**src/rtl/uart_pkg.sv**
```systemverilog
// -----------------------------------------------------------------------------
// uart_pkg
// Shared types and constants for the UART receive path.
//   rx_state_e      : receiver FSM state encoding
//   UART_DATA_BITS  : default data bits per frame
//   UART_OVERSAMPLE : default bclk cycles per bit
//   uart_parity()   : expected parity bit for a data word
// Optional feature macro: UART_RX_PARITY_EN (the PARITY state is only
// reachable when the receiver is built with it).
// -----------------------------------------------------------------------------
package uart_pkg;

    typedef enum logic [2:0] {
        IDLE   = 3'd0,
        START  = 3'd1,
        DATA   = 3'd2,
        PARITY = 3'd3,
        STOP   = 3'd4
    } rx_state_e;

    localparam int UART_DATA_BITS  = 8;
    localparam int UART_OVERSAMPLE = 16;

    // Expected parity bit: even parity when odd=0, odd parity when odd=1.
    // Narrower data words are zero-extended by the caller.
    function automatic logic uart_parity(input logic [UART_DATA_BITS-1:0] data,
                                         input logic                      odd);
        return (^data) ^ odd;
    endfunction

endpackage

```
**src/rtl/uart_rx_sync.sv**
```systemverilog
// -----------------------------------------------------------------------------
// uart_rx_sync
// Brings the asynchronous rxd line into the bclk domain and keeps a one-cycle
// delayed copy so the FSM can detect a falling edge.
// Ports:
//   bclk    in  : 16x baud clock
//   resetb  in  : asynchronous reset, active-low
//   rxd     in  : raw serial line (idle high)
//   rx_s    out : rxd after SYNC_STAGES flops
//   rx_prev out : rx_s delayed by one bclk cycle
// All flops reset to 1 so that reset never looks like a start bit.
// -----------------------------------------------------------------------------
module uart_rx_sync #(
    parameter int SYNC_STAGES = 2
) (
    input  logic bclk,
    input  logic resetb,
    input  logic rxd,
    output logic rx_s,
    output logic rx_prev
);

    logic [SYNC_STAGES-1:0] sync_r;
    logic                   prev_r;

    // Synchroniser chain and edge-detect history register.
    always_ff @(posedge bclk or negedge resetb) begin
        if (!resetb) begin
            sync_r <= '1;
            prev_r <= 1'b1;
        end else begin
            sync_r <= {sync_r[SYNC_STAGES-2:0], rxd};
            prev_r <= sync_r[SYNC_STAGES-1];
        end
    end

    assign rx_s    = sync_r[SYNC_STAGES-1];
    assign rx_prev = prev_r;

endmodule

```
**src/rtl/uart_receiver.sv**
```systemverilog
// -----------------------------------------------------------------------------
// uart_receiver
// UART receive stage with 16x oversampling (8N1 by default). Finds the start
// bit, samples each bit at mid-bit, checks the stop bit and hands the byte to
// the consumer through a valid/ack handshake with sticky error flags.
// Ports:
//   bclk       in  : 16x baud clock, all state updates on posedge
//   resetb     in  : asynchronous reset, active-low
//   rxd        in  : serial line, idle high, asynchronous to bclk
//   rx_ack     in  : consumer acknowledge (clears valid and all flags)
//   rx_data    out : last good received byte
//   rx_valid   out : rx_data holds an unread byte
//   overrun    out : sticky, a byte completed while rx_valid was set
//   frame_err  out : sticky, stop bit sampled low
//   parity_err out : sticky, parity mismatch (0 unless parity is built in)
//   busy       out : registered, high whenever the next state is not IDLE
// Optional feature macro: UART_RX_PARITY_EN adds PARITY_ODD and a parity bit
// between the last data bit and the stop bit.
// -----------------------------------------------------------------------------
module uart_receiver
    import uart_pkg::*;
#(
    parameter int DATA_BITS   = UART_DATA_BITS,
    parameter int OVERSAMPLE  = UART_OVERSAMPLE,
    parameter int SYNC_STAGES = 2
`ifdef UART_RX_PARITY_EN
    ,
    parameter bit PARITY_ODD  = 1'b0
`endif
) (
    input  logic                 bclk,
    input  logic                 resetb,
    input  logic                 rxd,
    input  logic                 rx_ack,
    output logic [DATA_BITS-1:0] rx_data,
    output logic                 rx_valid,
    output logic                 overrun,
    output logic                 frame_err,
    output logic                 parity_err,
    output logic                 busy
);

    localparam int CNT_W = $clog2(OVERSAMPLE);
    localparam int IDX_W = (DATA_BITS > 1) ? $clog2(DATA_BITS) : 1;

    localparam logic [CNT_W-1:0] CNT_HALF = CNT_W'(OVERSAMPLE / 2 - 1);
    localparam logic [CNT_W-1:0] CNT_LAST = CNT_W'(OVERSAMPLE - 1);
    localparam logic [IDX_W-1:0] IDX_LAST = IDX_W'(DATA_BITS - 1);

    logic rx_s;
    logic rx_prev;

    rx_state_e            state_r,   state_nxt_s;
    logic [CNT_W-1:0]     cnt_r,     cnt_nxt_s;
    logic [IDX_W-1:0]     idx_r,     idx_nxt_s;
    logic [DATA_BITS-1:0] shreg_r,   shreg_nxt_s;
    logic [DATA_BITS-1:0] rx_data_r, rx_data_nxt_s;
    logic                 valid_r,   valid_nxt_s;
    logic                 ovr_r,     ovr_nxt_s;
    logic                 ferr_r,    ferr_nxt_s;
    logic                 busy_r;

    // Flag values when no frame completes on this edge: ack clears them.
    logic valid_hold_s;
    logic ovr_hold_s;
    logic ferr_hold_s;

    assign valid_hold_s = valid_r & ~rx_ack;
    assign ovr_hold_s   = ovr_r   & ~rx_ack;
    assign ferr_hold_s  = ferr_r  & ~rx_ack;

`ifdef UART_RX_PARITY_EN
    logic par_bit_r, par_bit_nxt_s;
    logic perr_r,    perr_nxt_s;
    logic perr_hold_s;

    assign perr_hold_s = perr_r & ~rx_ack;
`endif

    uart_rx_sync #(
        .SYNC_STAGES (SYNC_STAGES)
    ) u_sync (
        .bclk    (bclk),
        .resetb  (resetb),
        .rxd     (rxd),
        .rx_s    (rx_s),
        .rx_prev (rx_prev)
    );

    // Next-state, datapath and output-flag logic.
    always_comb begin
        state_nxt_s   = state_r;
        cnt_nxt_s     = cnt_r;
        idx_nxt_s     = idx_r;
        shreg_nxt_s   = shreg_r;
        rx_data_nxt_s = rx_data_r;
        valid_nxt_s   = valid_hold_s;
        ovr_nxt_s     = ovr_hold_s;
        ferr_nxt_s    = ferr_hold_s;
`ifdef UART_RX_PARITY_EN
        par_bit_nxt_s = par_bit_r;
        perr_nxt_s    = perr_hold_s;
`endif

        case (state_r)
            IDLE: begin
                // Only a high-to-low transition starts a frame, so a line
                // stuck low (break) never launches a false frame.
                if (!rx_s && rx_prev) begin
                    state_nxt_s = START;
                    cnt_nxt_s   = '0;
                end else begin
                    state_nxt_s = IDLE;
                    cnt_nxt_s   = '0;
                end
            end

            START: begin
                if (cnt_r == CNT_HALF) begin
                    cnt_nxt_s = '0;
                    if (!rx_s) begin
                        state_nxt_s = DATA;
                        idx_nxt_s   = '0;
                    end else begin
                        // Glitch: abandon quietly, flags untouched.
                        state_nxt_s = IDLE;
                    end
                end else begin
                    cnt_nxt_s = cnt_r + CNT_W'(1);
                end
            end

            DATA: begin
                if (cnt_r == CNT_LAST) begin
                    cnt_nxt_s   = '0;
                    shreg_nxt_s = {rx_s, shreg_r[DATA_BITS-1:1]};
                    if (idx_r == IDX_LAST) begin
                        idx_nxt_s = '0;
`ifdef UART_RX_PARITY_EN
                        state_nxt_s = PARITY;
`else
                        state_nxt_s = STOP;
`endif
                    end else begin
                        idx_nxt_s = idx_r + IDX_W'(1);
                    end
                end else begin
                    cnt_nxt_s = cnt_r + CNT_W'(1);
                end
            end

`ifdef UART_RX_PARITY_EN
            PARITY: begin
                if (cnt_r == CNT_LAST) begin
                    cnt_nxt_s     = '0;
                    par_bit_nxt_s = rx_s;
                    state_nxt_s   = STOP;
                end else begin
                    cnt_nxt_s = cnt_r + CNT_W'(1);
                end
            end
`endif

            STOP: begin
                if (cnt_r == CNT_LAST) begin
                    cnt_nxt_s   = '0;
                    state_nxt_s = IDLE;
                    if (rx_s) begin
                        // An ack on this same edge frees the holding register.
                        if (!valid_r || rx_ack) begin
                            rx_data_nxt_s = shreg_r;
                            valid_nxt_s   = 1'b1;
                        end else begin
                            ovr_nxt_s = 1'b1;
                        end
                    end else begin
                        ferr_nxt_s = 1'b1;
                    end
`ifdef UART_RX_PARITY_EN
                    if (uart_parity(UART_DATA_BITS'(shreg_r), PARITY_ODD) != par_bit_r) begin
                        perr_nxt_s = 1'b1;
                    end else begin
                        perr_nxt_s = perr_hold_s;
                    end
`endif
                end else begin
                    cnt_nxt_s = cnt_r + CNT_W'(1);
                end
            end

            default: begin
                state_nxt_s = IDLE;
                cnt_nxt_s   = '0;
                idx_nxt_s   = '0;
            end
        endcase
    end

    // State, datapath and registered outputs.
    always_ff @(posedge bclk or negedge resetb) begin
        if (!resetb) begin
            state_r   <= IDLE;
            cnt_r     <= '0;
            idx_r     <= '0;
            shreg_r   <= '0;
            rx_data_r <= '0;
            valid_r   <= 1'b0;
            ovr_r     <= 1'b0;
            ferr_r    <= 1'b0;
            busy_r    <= 1'b0;
        end else begin
            state_r   <= state_nxt_s;
            cnt_r     <= cnt_nxt_s;
            idx_r     <= idx_nxt_s;
            shreg_r   <= shreg_nxt_s;
            rx_data_r <= rx_data_nxt_s;
            valid_r   <= valid_nxt_s;
            ovr_r     <= ovr_nxt_s;
            ferr_r    <= ferr_nxt_s;
            busy_r    <= (state_nxt_s != IDLE);
        end
    end

`ifdef UART_RX_PARITY_EN
    // Captured parity bit and sticky parity error flag.
    always_ff @(posedge bclk or negedge resetb) begin
        if (!resetb) begin
            par_bit_r <= 1'b0;
            perr_r    <= 1'b0;
        end else begin
            par_bit_r <= par_bit_nxt_s;
            perr_r    <= perr_nxt_s;
        end
    end

    assign parity_err = perr_r;
`else
    assign parity_err = 1'b0;
`endif

    assign rx_data   = rx_data_r;
    assign rx_valid  = valid_r;
    assign overrun   = ovr_r;
    assign frame_err = ferr_r;
    assign busy      = busy_r;

endmodule

```
**config.mk**
```make
export PLATFORM = ihp-sg13g2
export DESIGN_NAME = uart_receiver
export DESIGN_NICKNAME = d
export VERILOG_FILES = /design/src/rtl/uart_pkg.sv /design/src/rtl/uart_rx_sync.sv /design/src/rtl/uart_receiver.sv
export SDC_FILE = /design/constraint.sdc
export NUM_CORES = 1
export LEC_CHECK = 0
export CAP_MARGIN = 20
export CELL_PAD_IN_SITES_DETAIL_PLACEMENT = 1
export CELL_PAD_IN_SITES_GLOBAL_PLACEMENT = 1
export CORE_MARGIN = 30
export CORE_UTILIZATION = 50
export DETAILED_ROUTE_END_ITERATION = 10
export DONT_BUFFER_PORTS = 1
export PLACE_DENSITY = 0.83
export SYNTH_ARGS = -nofsm -noshare
export SYNTH_HDL_FRONTEND = slang
export SYNTH_SLANG_ARGS = --single-unit
export TNS_END_PERCENT = 100
```
**constraint.sdc**
```tcl
create_clock -name bclk -period 1.1 [get_ports bclk]
set_input_delay 0.165 -clock bclk [delete_from_list [all_inputs] [get_ports bclk]]
set_output_delay 0.165 -clock bclk [all_outputs]
set_load 0.01 [all_outputs]
```
* Yosys cells after proc, flatten, opt, wreduce, memory -nomap -nowiden *
Cells that the tools add are included.

storage, ports and cells
  flip-flop bits (word level) = 33
  input port bits = 4
  output and inout port bits = 13
  word-level logic and storage cells = 64

operators by class
  $add $sub $neg = 2
  equality and inequality tests = 9
  multiplexer cells = 26
  bitwise operators = 5
  reduce and logical (&&, ||, !) cells = 11

operators with widths
  kind                 number
  $mux 3               8
  $mux 1               12
  $pmux 3 s4           1
  $pmux 3 s3           1
  $mux 4               2
  $pmux 4 s2           1
  $reduce_and 4->1     2
  $eq 3x3->1 const B   2
  $ne 2x2->1 const B   3
  $add 4x1->4 const B  1
  $eq 4x3->1 const B   1
  $eq 4x4->1 const B   1
  $reduce_or 2->1      2
  $add 3x1->3 const B  1
  $and 1x1->1          3
  $eq 3x1->1 const B   1
  $eq 3x2->1 const B   1
  $logic_not 3->1      1
  $reduce_bool 3->1    1
  $logic_not 1->1      2
  $mux 2               1
  $not 1->1            2
  $reduce_and 2->1     1
  $logic_and 1x1->1    1
  $logic_or 1x1->1     1

* Longest topological paths before layout *
Gate-level depths: netlist of the first run.

  word-level depth = 6
  mapped depth = 5
  mapped depth without buffers = 4

* Hierarchy *
A second synthesis of the first run with hierarchy kept.

unflattened totals
  cells, all modules = 123
  area, all modules = 2627.2 um^2

modules (own cells, without submodules)
  module         instances  cells an instance  area each (um^2)  seq. area each (um^2)
  uart_receiver  1          117                2458.4            1469.7
  uart_rx_sync   1          6                  168.7             147.0

* Worst setup path after synthesis of the first run *
Ideal clock, no wire load.

  kind = register to register
  from = reg cnt_r[0]
  to = reg shreg_r[0]
  library setup time = 0.122 ns
  arrival time = 0.807 ns
  required time = 0.978 ns
  setup slack = 0.171 ns
  cell stages (with the launch flop) = 5
  path buffers = 1
  clock period less this slack = 0.929 ns
  cells stage by stage = dfrbpq_1 nand4_1 nor3_2 buf_8 mux2_1

between the ends
  word-level cells in the longest chain between the ends = 2

RTL lines
  what                        RTL line              RTL
  start: declaration          uart_receiver.sv:54   logic [CNT_W-1:0] cnt_r, cnt_nxt_s;
  start signal: assignment    uart_receiver.sv:213  cnt_r <= cnt_nxt_s;
  $eq 4x4->1                  uart_receiver.sv:134  if (cnt_r == CNT_LAST) begin
  $reduce_and 2->1 (no line)  n/a
  end signal: assignment      uart_receiver.sv:215  shreg_r <= shreg_nxt_s;
  end: declaration            uart_receiver.sv:56   logic [DATA_BITS-1:0] shreg_r, shreg_nxt_s;

Every way passes these cells.
A chain may end at the register's enable or synchronous reset.

* Final worst setup path of the first run *
  from = reg cnt_r[1]
  to = reg ovr_r, in the netlist overrun

between the ends
  word-level cells in the longest chain between the ends = 3

RTL lines
  what                    RTL line              RTL
  $eq 4x4->1              uart_receiver.sv:165  if (cnt_r == CNT_LAST) begin
  $mux 1                  uart_receiver.sv:165
  $mux 1                  uart_receiver.sv:105  case (state_r)
  named net ovr_nxt_s     uart_receiver.sv:59   logic ovr_r, ovr_nxt_s;
  end signal: assignment  uart_receiver.sv:218  ovr_r <= ovr_nxt_s;
  end: declaration        uart_receiver.sv:59

The timed path passes the listed nets, and every way through them passes these cells.

==> impl_results.md, run 1 <==
- Status: finished, final reports clean
- Clock Power Share: 23.4%
- Port Buffer Count: 0
- PwrDens: 913 mW/mm2
- Slew @ Worst Pin: around 220 ps
- Reg2Reg Capture Point: overrun
- Clk sinks: 33
- Gr usage total: between 3 and 4%
- Slowest library cell on the worst path: dfrbpq_1
- Ports: 17
- Synth cell types: 32
- Max-cap violations: 0
- Fin. max-slew vios: 0
- LEAKAGE: 145 nW
- DIE AREA: roughly 0.018 mm2
- Switching Share: 17.6%
- Post-layout util: between 50% and 60%
- Post-Syn Instances: 122
- Final period utilization: between 90 and 100%
- Register area share after synthesis: slightly above 60%
- Critical Path Fanout Max: 6
- Initial antenna violation count: 0
- Nets: around 150
- Max-fanout violation count: 0
- Syn Area/Cell: 21.7 um2
- Final WS setup: just over 60 ps
- Worst EP arrival: 1140 ps
- Vias per cell: between 6 and 7
- Vias: around 950
- CP Cell Sequence: nand4_1 -> buf_1 -> nor4_1 -> a21oi_1 -> nor2_1
- Relative slew slack: between 90% and 100%
- Post-Syn Nets: 126
- Overflow after GRT: 0
- Final HPWL DP: between 3000 and 4000 um
- Flops & latches, synth: 33
- Most Crowded Layer GR: Metal2
- Antenna-violating nets left: 0
- Minimum clock period: ~1000 ps
- Setup Crit Path Kind: reg2reg
- Share of cells above drive strength 1: between 10 and 15%
- WL final: between 4000 and 5000 um
- Max incr delay on CP: around 240 ps
- PnR Total Power: 2.61 mW
- Metal3 Resource Use GR: roughly 5.4%
- Post-DR wirelength/cell: between 20 and 30 um
- Clock Pin Slew Worst Setup and Hold Paths: approximately 40 ps
- Die Wd: 133 um
- CTS H-tree lvls: 3
- Largest net degree at the start of global routing: 34
- TritonCTS Buffers: 9
- Yosys Warn Count: 1
- # diodes: 0
- Sequential power share: ~70%
- GR Util Metal4: 0%
- Cell Area, Synth: approximately 0.0026 mm2
- Crit path capture type: flop
- Number of global-route vias before repair: 1022
- Top delay family on crit path: simple AND/OR/NAND/NOR gates
- VDD IR max: between 0.006 and 0.007 V
- Fmax: 963 MHz
- Clock buffer depth: 2
- Core box area: ~0.0052 mm2
- P_int: between 2 and 2.5 mW
- Worst Setup Start Kind: flop
- Metal2 usage: under 10%
- WP buf/inv: 1
- Final setup TNS: 0 ps
- DRT Pass-1 Iters: 4
- Clk root buf: buf_4
- # setup viols final: 0
- Setup slack, reg-to-reg: between 60 and 70 ps
- DRC viols: 0
- Required time worst endpoint: approximately 1200 ps
- Clock skew: 4.40 ps
- Hold Fails Final Rpt: 0
- Initial DRC count: 31
- Initial Util: 51.1%
- Die height: ~130 um
- Global-route wire length before repair: about 6600 um
- Pre-CTS setup slack: 63.6 ps
- WHS: approximately 43 ps
- Combinational Power Share: 7.4%
- Switching power: 0.460 mW
- Clock tree from TritonCTS: done
- Crit Reg-Reg Startpoint: cnt_r[1]
- Hold WC Path Type: in2async
- Worst skew pair latency: ~220 ps
- Row count: 19
- Reg2Reg Depth: 5
- GP Congestion: about 0.49
- Synthesis-to-finish area growth: 8.03%
- TAP cells: 0
[layout by cell type (no fill, tap or decap)]
cell / instances
a21oi_1: 2
a21oi_2: 1
a22oi_1: 4
and2_1: 2
and3_1: 1
and3_2: 1
and4_1: 1
buf_1: 9
buf_2: 1
buf_4: 10
dfrbpq_1: 33
dlygate4sd3_1: 2
inv_1: 12
mux2_1: 17
nand2_1: 7
nand2b_1: 3
nand2b_2: 1
nand3_1: 3
nand3b_1: 1
nand4_1: 5
nor2_1: 7
nor2b_1: 3
nor3_1: 5
nor3_2: 1
nor4_1: 1
o21ai_1: 3
or2_1: 4
or3_1: 1
or4_1: 1
tielo: 1
xnor2_1: 2
xor2_1: 1
[layer usage]
layer,vias to the layer above,part of all wire [%],wire length (um)
Metal5,-,0,0
Metal4,0,0.86,36
Metal3,8,44,1820
Metal2,445,56,2320
Metal1,492,-,-
[repair_timing]
action | CTS | global route
setup buffers | 0 | 1
endpoints found under the setup margin | 0 | 5
gates resized for setup | 0 | 1
hold buffers | 2 | 0
endpoints found under the hold margin | 2 | 0
[worst max path at each step]
| stage | start | to | slack (ps) | cells after the start |
|---|---|---|---|---|
| global route | cnt_r[0] | overrun | -30 | 5 |
| CTS | cnt_r[0] | shreg_r[2] | 40 | 4 |
| global placement | cnt_r[0] | shreg_r[2] | 110 | 4 |
| detailed placement | cnt_r[0] | shreg_r[2] | 60 | 4 |
| floorplan | cnt_r[0] | shreg_r[0] | 170 | 4 |
| finish | cnt_r[1] | overrun | 60 | 5 |
[power groups by stage]
stage / sequential (mW) / combinational, mW / clock [mW]
3_3_place_gp: 1.82 / 0.179 / 0
6_report: 1.81 / 0.193 / 0.610
3_5_place_dp: 1.83 / 0.188 / 0
4_1_cts: 1.81 / 0.194 / 0.628
2_1_floorplan: 1.80 / 0.182 / 0
5_1_grt: 1.82 / 0.215 / 0.676
[cell usage after synthesis]
| library cell | count | area, um2 |
|---|---|---|
| a21oi_1 | 2 | 18.1 |
| a21oi_2 | 1 | 14.5 |
| a22oi_1 | 4 | 43.4 |
| and2_1 | 2 | 18.1 |
| and3_1 | 1 | 12.7 |
| and3_2 | 1 | 12.7 |
| and4_1 | 1 | 14.5 |
| buf_1 | 1 | 7.26 |
| buf_2 | 1 | 9.07 |
| buf_4 | 1 | 14.5 |
| buf_8 | 2 | 47.2 |
| dfrbpq_1 | 33 | 1620 |
| inv_1 | 5 | 27.2 |
| mux2_1 | 17 | 308 |
| nand2_1 | 7 | 50.8 |
| nand2b_1 | 3 | 27.2 |
| nand2b_2 | 1 | 14.5 |
| nand3_1 | 3 | 27.2 |
| nand3b_1 | 1 | 12.7 |
| nand4_1 | 5 | 54.4 |
| nor2_1 | 7 | 50.8 |
| nor2b_1 | 3 | 27.2 |
| nor3_1 | 5 | 45.4 |
| nor3_2 | 1 | 16.3 |
| nor4_1 | 1 | 10.9 |
| o21ai_1 | 3 | 27.2 |
| or2_1 | 4 | 36.3 |
| or3_1 | 1 | 12.7 |
| or4_1 | 1 | 14.5 |
| tielo | 1 | 7.26 |
| xnor2_1 | 2 | 29.0 |
| xor2_1 | 1 | 14.5 |
[state kept, by name (all words and copies together), names as in the netlist]
register	count
busy	1
u_sync.rx_prev	1
cnt_r	4
frame_err	1
u_sync.sync_r	2
rx_valid	1
state_r	3
shreg_r	8
overrun	1
idx_r	3
rx_data	8
[area by class of cell]
class | count | area (um2)
inverters | 5 | 27.2
multi-input cells | 78 | 914
clock inverters | 7 | 38.1
fillers | 321 | 2320
flip-flops and latches | 33 | 1620
clock buffers | 9 | 131
tie cells | 1 | 7.26
repair buffers | 13 | 122
[cell families after synthesis]
kind of cell / share of synthesized area (%)
buffers and inverters: 3.98
AO/OA/AOI/OAI: 3.91
flip-flops: 61.2
other: 0.275
AND/OR/NAND/NOR: 17.4
multiplexers: 11.7
XOR/XNOR: 1.65
[through the flow]
step           instance area (um2)  cells
3_5_place_dp                  2640    127
2_1_floorplan                 2640    122
6_report                      2860    146
3_3_place_gp                  2640    127
5_1_grt                       2860    146
4_1_cts                       2840    145
Power figures use the tool's default switching activity.
==> inputs of run 2 (changes only) <==
- GPL_TIMING_DRIVEN: default -> 1
- PLACE_DENSITY: 0.83 -> 0.75
==> run 2 against run 1 <==
  * Total power up 0.84%
  * Critical path depth decreased by 1
  * Global-route usage fell by 0.097 points
  * Utilization hardly changed
  * Non-clock buffer count did not move
  * Hold slack lost 1.4 ps
  * Register-to-register slack improved by 20 ps
  * Largest cell class unchanged
==> impl_results.md, run 2 (synthesis results as in run 1) <==
- Share of cells above drive strength 1: 11.0% (was 10.3%)
- Setup Crit Path Kind: reg2reg (unchanged)
- WP buf/inv: 1 (unchanged)
- Crit path capture type: flop (unchanged)
- Synthesis-to-finish area growth: 8.10% (was 8.03%)
- VDD IR max: 0.00687 V (was 0.00611 V)
- Status: finished, final reports clean (unchanged)
- TAP cells: 0 (unchanged)
- Final period utilization: 92.5% (was 94.4%)
- Max-cap violations: 0 (unchanged)
- WL final: 4010 um (was 4170 um)
- Most frequent cells in the layout: dfrbpq_1, mux2_1, inv_1, buf_4, buf_1 (unchanged)
- Routed length on Metal2: 2180 um (was 2320 um)
- PwrDens: 921 mW/mm2 (was 913 mW/mm2)
- Port Buffer Count: 0 (unchanged)
- GP Congestion: 0.481 (was 0.487)
- TritonCTS Buffers: 9 (unchanged)
- Critical path depth: 4 (was 5)
- Hold WC Path Type: in2async (unchanged)
- Row count: 19 (unchanged)
- # diodes: 0 (unchanged)
- Clock tree from TritonCTS: done (unchanged)
- Largest net degree at the start of global routing: 34 (unchanged)
- Ports: 17 (unchanged)
- Number of global-route vias before repair: 975 (was 1022)
- Fin. max-slew vios: 0 (unchanged)
- Overflow after GRT: 0 (unchanged)
- Gr usage total: 3.35% (was 3.45%)
- Worst EP arrival: 1120 ps (was 1140 ps)
- Most common cell after layout, fill and taps aside: dfrbpq_1 (unchanged)
- Critical Path Start: cnt_r[1] (unchanged)
- Final Non-Filler Cells: 146 (unchanged)
- Antenna-violating nets left: 0 (unchanged)
- RSZ-0062 raised after global routing: false
- Crit Reg-Reg Startpoint: cnt_r[1] (unchanged)
- Die Wd: 133 um (unchanged)
- Nets: 145 (unchanged)
- # setup viols final: 0 (unchanged)
- Vias: 943 (was 945)
- Die height: 133 um (unchanged)
- Clock buffer depth: 2 (unchanged)
- Dpl cells: 127 (unchanged)
- Setup slack, reg-to-reg: 80 ps (was 60 ps)
- Reg2Reg Capture Point: shreg_r[3] (was overrun)
- Worst Setup Start Kind: flop (unchanged)
- Fmax: 982 MHz (was 963 MHz)
- Top delay family on crit path: simple AND/OR/NAND/NOR gates (unchanged)
- Clk sinks: 33 (unchanged)
- DIE AREA: 0.0176 mm2 (unchanged)
- Vias per cell: 6.46 (was 6.47)
- Global-route wire length before repair: 6360 um (was 6620 um)
- Initial DRC count: 59 (was 31)
- Worst skew pair latency: 220 ps (about the same)
- Clock skew: 5.58 ps (was 4.40 ps)
- CTS H-tree lvls: 3 (unchanged)
- Hold Fails Final Rpt: 0 (unchanged)
- CP Cell Sequence: nand4_1 -> nor3_2 -> buf_4 -> mux2_1 (was nand4_1 -> buf_1 -> nor4_1 -> a21oi_1 -> nor2_1)
- Final setup TNS: 0 ps (unchanged)
- DRC viols: 0 (unchanged)
- Post-DR wirelength/cell: 27.5 um (was 28.5 um)
- Max incr delay on CP: 240 ps (about the same)
- Max-fanout violation count: 0 (unchanged)
- Initial antenna violation count: 0 (unchanged)
- Clk root buf: buf_4 (unchanged)
- Wire length on Metal3: 1810 um (was 1820 um)
- Reg2Reg Depth: 4 (was 5)
- Core box area: 0.00517 mm2 (unchanged)
- Initial Util: 51.1% (unchanged)
- Critical Path Fanout Max: 8 (was 6)
- Relative slew slack: 91.4% (was 91.3%)
- Metal4 Routed Length: 20 um (was 36 um)
- Slowest library cell on the worst path: dfrbpq_1 (unchanged)
- Minimum clock period: 1020 ps (was 1040 ps)
- Required time worst endpoint: 1200 ps (about the same)
- Slew @ Worst Pin: 217 ps (was 219 ps)
- Clock Pin Slew Worst Setup and Hold Paths: 40 ps (about the same)
- Final HPWL DP: 2910 um (was 3060 um)
- DRT Pass-1 Iters: 4 (unchanged)
- LEAKAGE: 146 nW (was 145 nW)
## run 2: cell count changes in the layout (fill, tap and decap cells not counted)
| cell | change |
|---|---|
| buf_2 | +1 |
| buf_1 | -1 |
## run 2: what timing repair did
item                                   CTS  global route
endpoints found under the hold margin    2             0
setup buffers                            0             1
hold buffers                             2             0
gates resized for setup                  0             1
setup endpoints to repair                0             9
## run 2: how the worst max path moves through the flow
stage	to
after floorplan	shreg_r[0]
after global placement	shreg_r[6]
after detailed placement	shreg_r[1]
after CTS	shreg_r[6]
after global routing	shreg_r[5]
final	shreg_r[3]
## run 2: report_power, final
part	total [mW]	switching (mW)	internal, mW
Combinational	0.202	0.0999	0.102
Clock	0.617	0.299	0.318
Sequential	1.81	0.0753	1.74
Total	2.63	0.474	2.16
## run 2: final cells by class
cell class              instances  area [um2]
tie cells                       1        7.26
repair buffers                 13         123
inverters                       5        27.2
flip-flops and latches         33        1620
clock inverters                 7        38.1
multi-input cells              78         914
clock buffers                   9         131
fillers                       316        2310
## run 2: routing by layer
layer   vias to the layer above  part of all wire, %  track usage, %
Metal3                       10                   45            5.27
Metal1                      493                    -               -
Metal5                        -                    0               0
Metal2                      440                   54            8.52
Metal4                        0                 0.50               0
## run 2: metrics by stage
| step | util, % | hold slack [ps] | power (mW) | instance area (um2) | setup slack, ps |
|---|---|---|---|---|---|
| global route | 55.3 | 24.1 | 2.73 | 2860 | 22.0 |
| finish | 55.3 | 41.7 | 2.63 | 2860 | 82.0 |
| floorplan | - | 184 | 1.98 | 2640 | 171 |
| detailed placement | 51.1 | 190 | 2.02 | 2640 | 63.4 |
| global placement | 51.1 | 187 | 2.00 | 2640 | 91.9 |
| CTS | 55.0 | 47.3 | 2.64 | 2840 | 48.4 |
## run 2: worst reg2reg max path: cells and delay by family, from the launching register on
kind,cells,stage delay (ps)
buffers and inverters,1,160
flip-flops,1,240
multiplexers,1,160
AND/OR/NAND/NOR,2,340
==> inputs of run 3 (changes only) <==
- clock period: 1.1 -> 1.3 ns (I/O delays scaled with it)
==> run 3 against run 2 <==
  * Hold slack worse by 17 ps
  * Maximum frequency decreased by 11%
  * Design area fell by 2.8%
  * Utilization fell by 1.5 points
  * Critical path depth did not move
  * First-iteration DRC count grew 32%
  * Cell count is 5.5% lower
  * Non-clock buffer count is 8 lower
  * Sequential share of layout area grew 1.6 points
  * Combinational power down 25%
  * Clock skew up 1.6 ps
  * Largest cell class unchanged
  * Largest power group unchanged
==> impl_results.md, run 3 (synthesis results as in run 1) <==
- Crit Reg-Reg Startpoint: cnt_r[0] (was cnt_r[1])
- Post-layout util: 53.7% (was 55.3%)
- Slowest library cell on the worst path: dfrbpq_1 (unchanged)
- Post CTS Setup Buffer Count: 0 (unchanged)
- Relative slew slack: 89.5% (was 91.4%)
- VDD IR max: 0.00562 V (was 0.00687 V)
- Most common cell after layout, fill and taps aside: dfrbpq_1 (unchanged)
- PnR Total Power: 2.20 mW (was 2.63 mW)
- Fmax: 876 MHz (was 982 MHz)
- Hold WC Path Type: in2reg (was in2async)
- Most frequent cells in the layout: dfrbpq_1, mux2_1, inv_1, buf_4 (was dfrbpq_1, mux2_1, inv_1, buf_4, buf_1)
- Share of cells above drive strength 1: 10.1% (was 11.0%)
- Clock Pin Slew Worst Setup and Hold Paths: 40 ps (about the same)
- Clock tree from TritonCTS: done (unchanged)
- Fill count: 321 (was 316)
- DIE AREA: 0.0176 mm2 (unchanged)
- Ports: 17 (unchanged)
- Final HPWL DP: 2960 um (was 2910 um)
- Synthesis-to-finish area growth: 5.08% (was 8.10%)
- Nets: 137 (was 145)
- LEAKAGE: 150 nW (was 146 nW)
- PwrDens: 791 mW/mm2 (was 921 mW/mm2)
- Top delay family on crit path: simple AND/OR/NAND/NOR gates (unchanged)
- WL final: 4110 um (was 4010 um)
- Final setup TNS: 0 ps (unchanged)
- Global-route wire length before repair: 6340 um (was 6360 um)
- Slew @ Worst Pin: 263 ps (was 217 ps)
- Largest net degree at the start of global routing: 34 (unchanged)
- Die Wd: 133 um (unchanged)
- Antenna-violating nets left: 0 (unchanged)
- Clk root buf: buf_4 (unchanged)
- TAP cells: 0 (unchanged)
- TritonCTS Buffers: 9 (unchanged)
- Status: finished, final reports clean (unchanged)
- Row count: 19 (unchanged)
- Hold Fails Final Rpt: 0 (unchanged)
- Fin. max-slew vios: 0 (unchanged)
- Clock skew: 7.14 ps (was 5.58 ps)
- RSZ-0062 raised after global routing: false (unchanged)
- Die height: 133 um (unchanged)
- Setup Crit Path Kind: reg2reg (unchanged)
- Final period utilization: 87.8% (was 92.5%)
- Clk sinks: 33 (unchanged)
- Crit path capture type: flop (unchanged)
- Worst EP arrival: 1240 ps (was 1120 ps)
- Vias: 928 (was 943)
- Vias per cell: 6.72 (was 6.46)
- CTS Hold Bufs: 0 (was 2)
- Post-DR wirelength/cell: 29.8 um (was 27.5 um)
- DRT Pass-1 Iters: 4 (unchanged)
- Required time worst endpoint: 1400 ps (was 1200 ps)
- GP Congestion: 0.486 (was 0.481)
- Max incr delay on CP: 260 ps (was 240 ps)
- Area occupied by multi-input gates: 914 um2 (unchanged)
- CP Cell Sequence: nand4_1 -> nor3_2 -> buf_4 -> mux2_1 (unchanged)
- Initial DRC count: 78 (was 59)
- Critical Path Fanout Max: 8 (unchanged)
- Final Non-Filler Cells: 138 (was 146)
- Gr usage total: 3.36% (was 3.35%)
- Worst Setup Start Kind: flop (unchanged)
- Port Buffer Count: 0 (unchanged)
- Max-fanout violation count: 0 (unchanged)
- Number of global-route vias before repair: 943 (was 975)
- Minimum clock period: 1140 ps (was 1020 ps)
- Seq. cell area: 0.00162 mm2 (unchanged)
- Post_cts resized: 0 (unchanged)
- CTS H-tree lvls: 3 (unchanged)
- # setup viols final: 0 (unchanged)
- Worst skew pair latency: 220 ps (about the same)
- Dpl cells: 122 (was 127)
- Clock buffer depth: 2 (unchanged)
- Critical Path Start: cnt_r[0] (was cnt_r[1])
- WP buf/inv: 1 (unchanged)
- # diodes: 0 (unchanged)
- Max-cap violations: 0 (unchanged)
- Hold path start: rxd
- Overflow after GRT: 0 (unchanged)
- Core box area: 0.00517 mm2 (unchanged)
- Initial Util: 51.1% (unchanged)
- DRC viols: 0 (unchanged)
- Initial antenna violation count: 0 (unchanged)
[run 3: cell types whose count changed in the layout (fill, tap and decap cells not counted), sizes merged]
cell,change
buf,-6
dlygate4sd3,-2
[run 3: power by group]
group / switching (mW) / internal (mW)
Sequential: 0.0667 / 1.47
Clock: 0.243 / 0.269
Combinational: 0.0785 / 0.0726
Total: 0.388 / 1.81
[run 3: area by class of cell]
type	count	area share (%)
clock buffers	9	4.70
clock inverters	7	1.37
inverters	5	0.980
multi-input cells	78	32.9
flip-flops and latches	33	58.2
tie cells	1	0.261
repair buffers	5	1.57
[run 3: per-stage QoR]
stage | hold WS (ps) | setup WS [ps] | area, um2
floorplan | 184 | 371 | 2640
global placement | 185 | 239 | 2610
detailed placement | 201 | 169 | 2610
CTS | 16.7 | 152 | 2780
global route | 2.68 | 76.3 | 2780
finish | 25.1 | 159 | 2780
[run 3: path summary, 6_finish.rpt]
check	depth (start not counted)	to	slack, ps
hold reg to reg	0	u_sync.sync_r[1]	210
setup / recovery	4	shreg_r[3]	160
hold / removal	1	u_sync.sync_r[0]	30
setup reg to reg	4	shreg_r[3]	160
max in group asynchronous	0	shreg_r[1]	1200
min in group asynchronous	0	state_r[1]	70
[run 3: layer usage]
metal	wire [um]	GRT usage, %
Metal2	2300	8.54
Metal3	1790	5.27
Metal4	20	0
Metal5	0	0
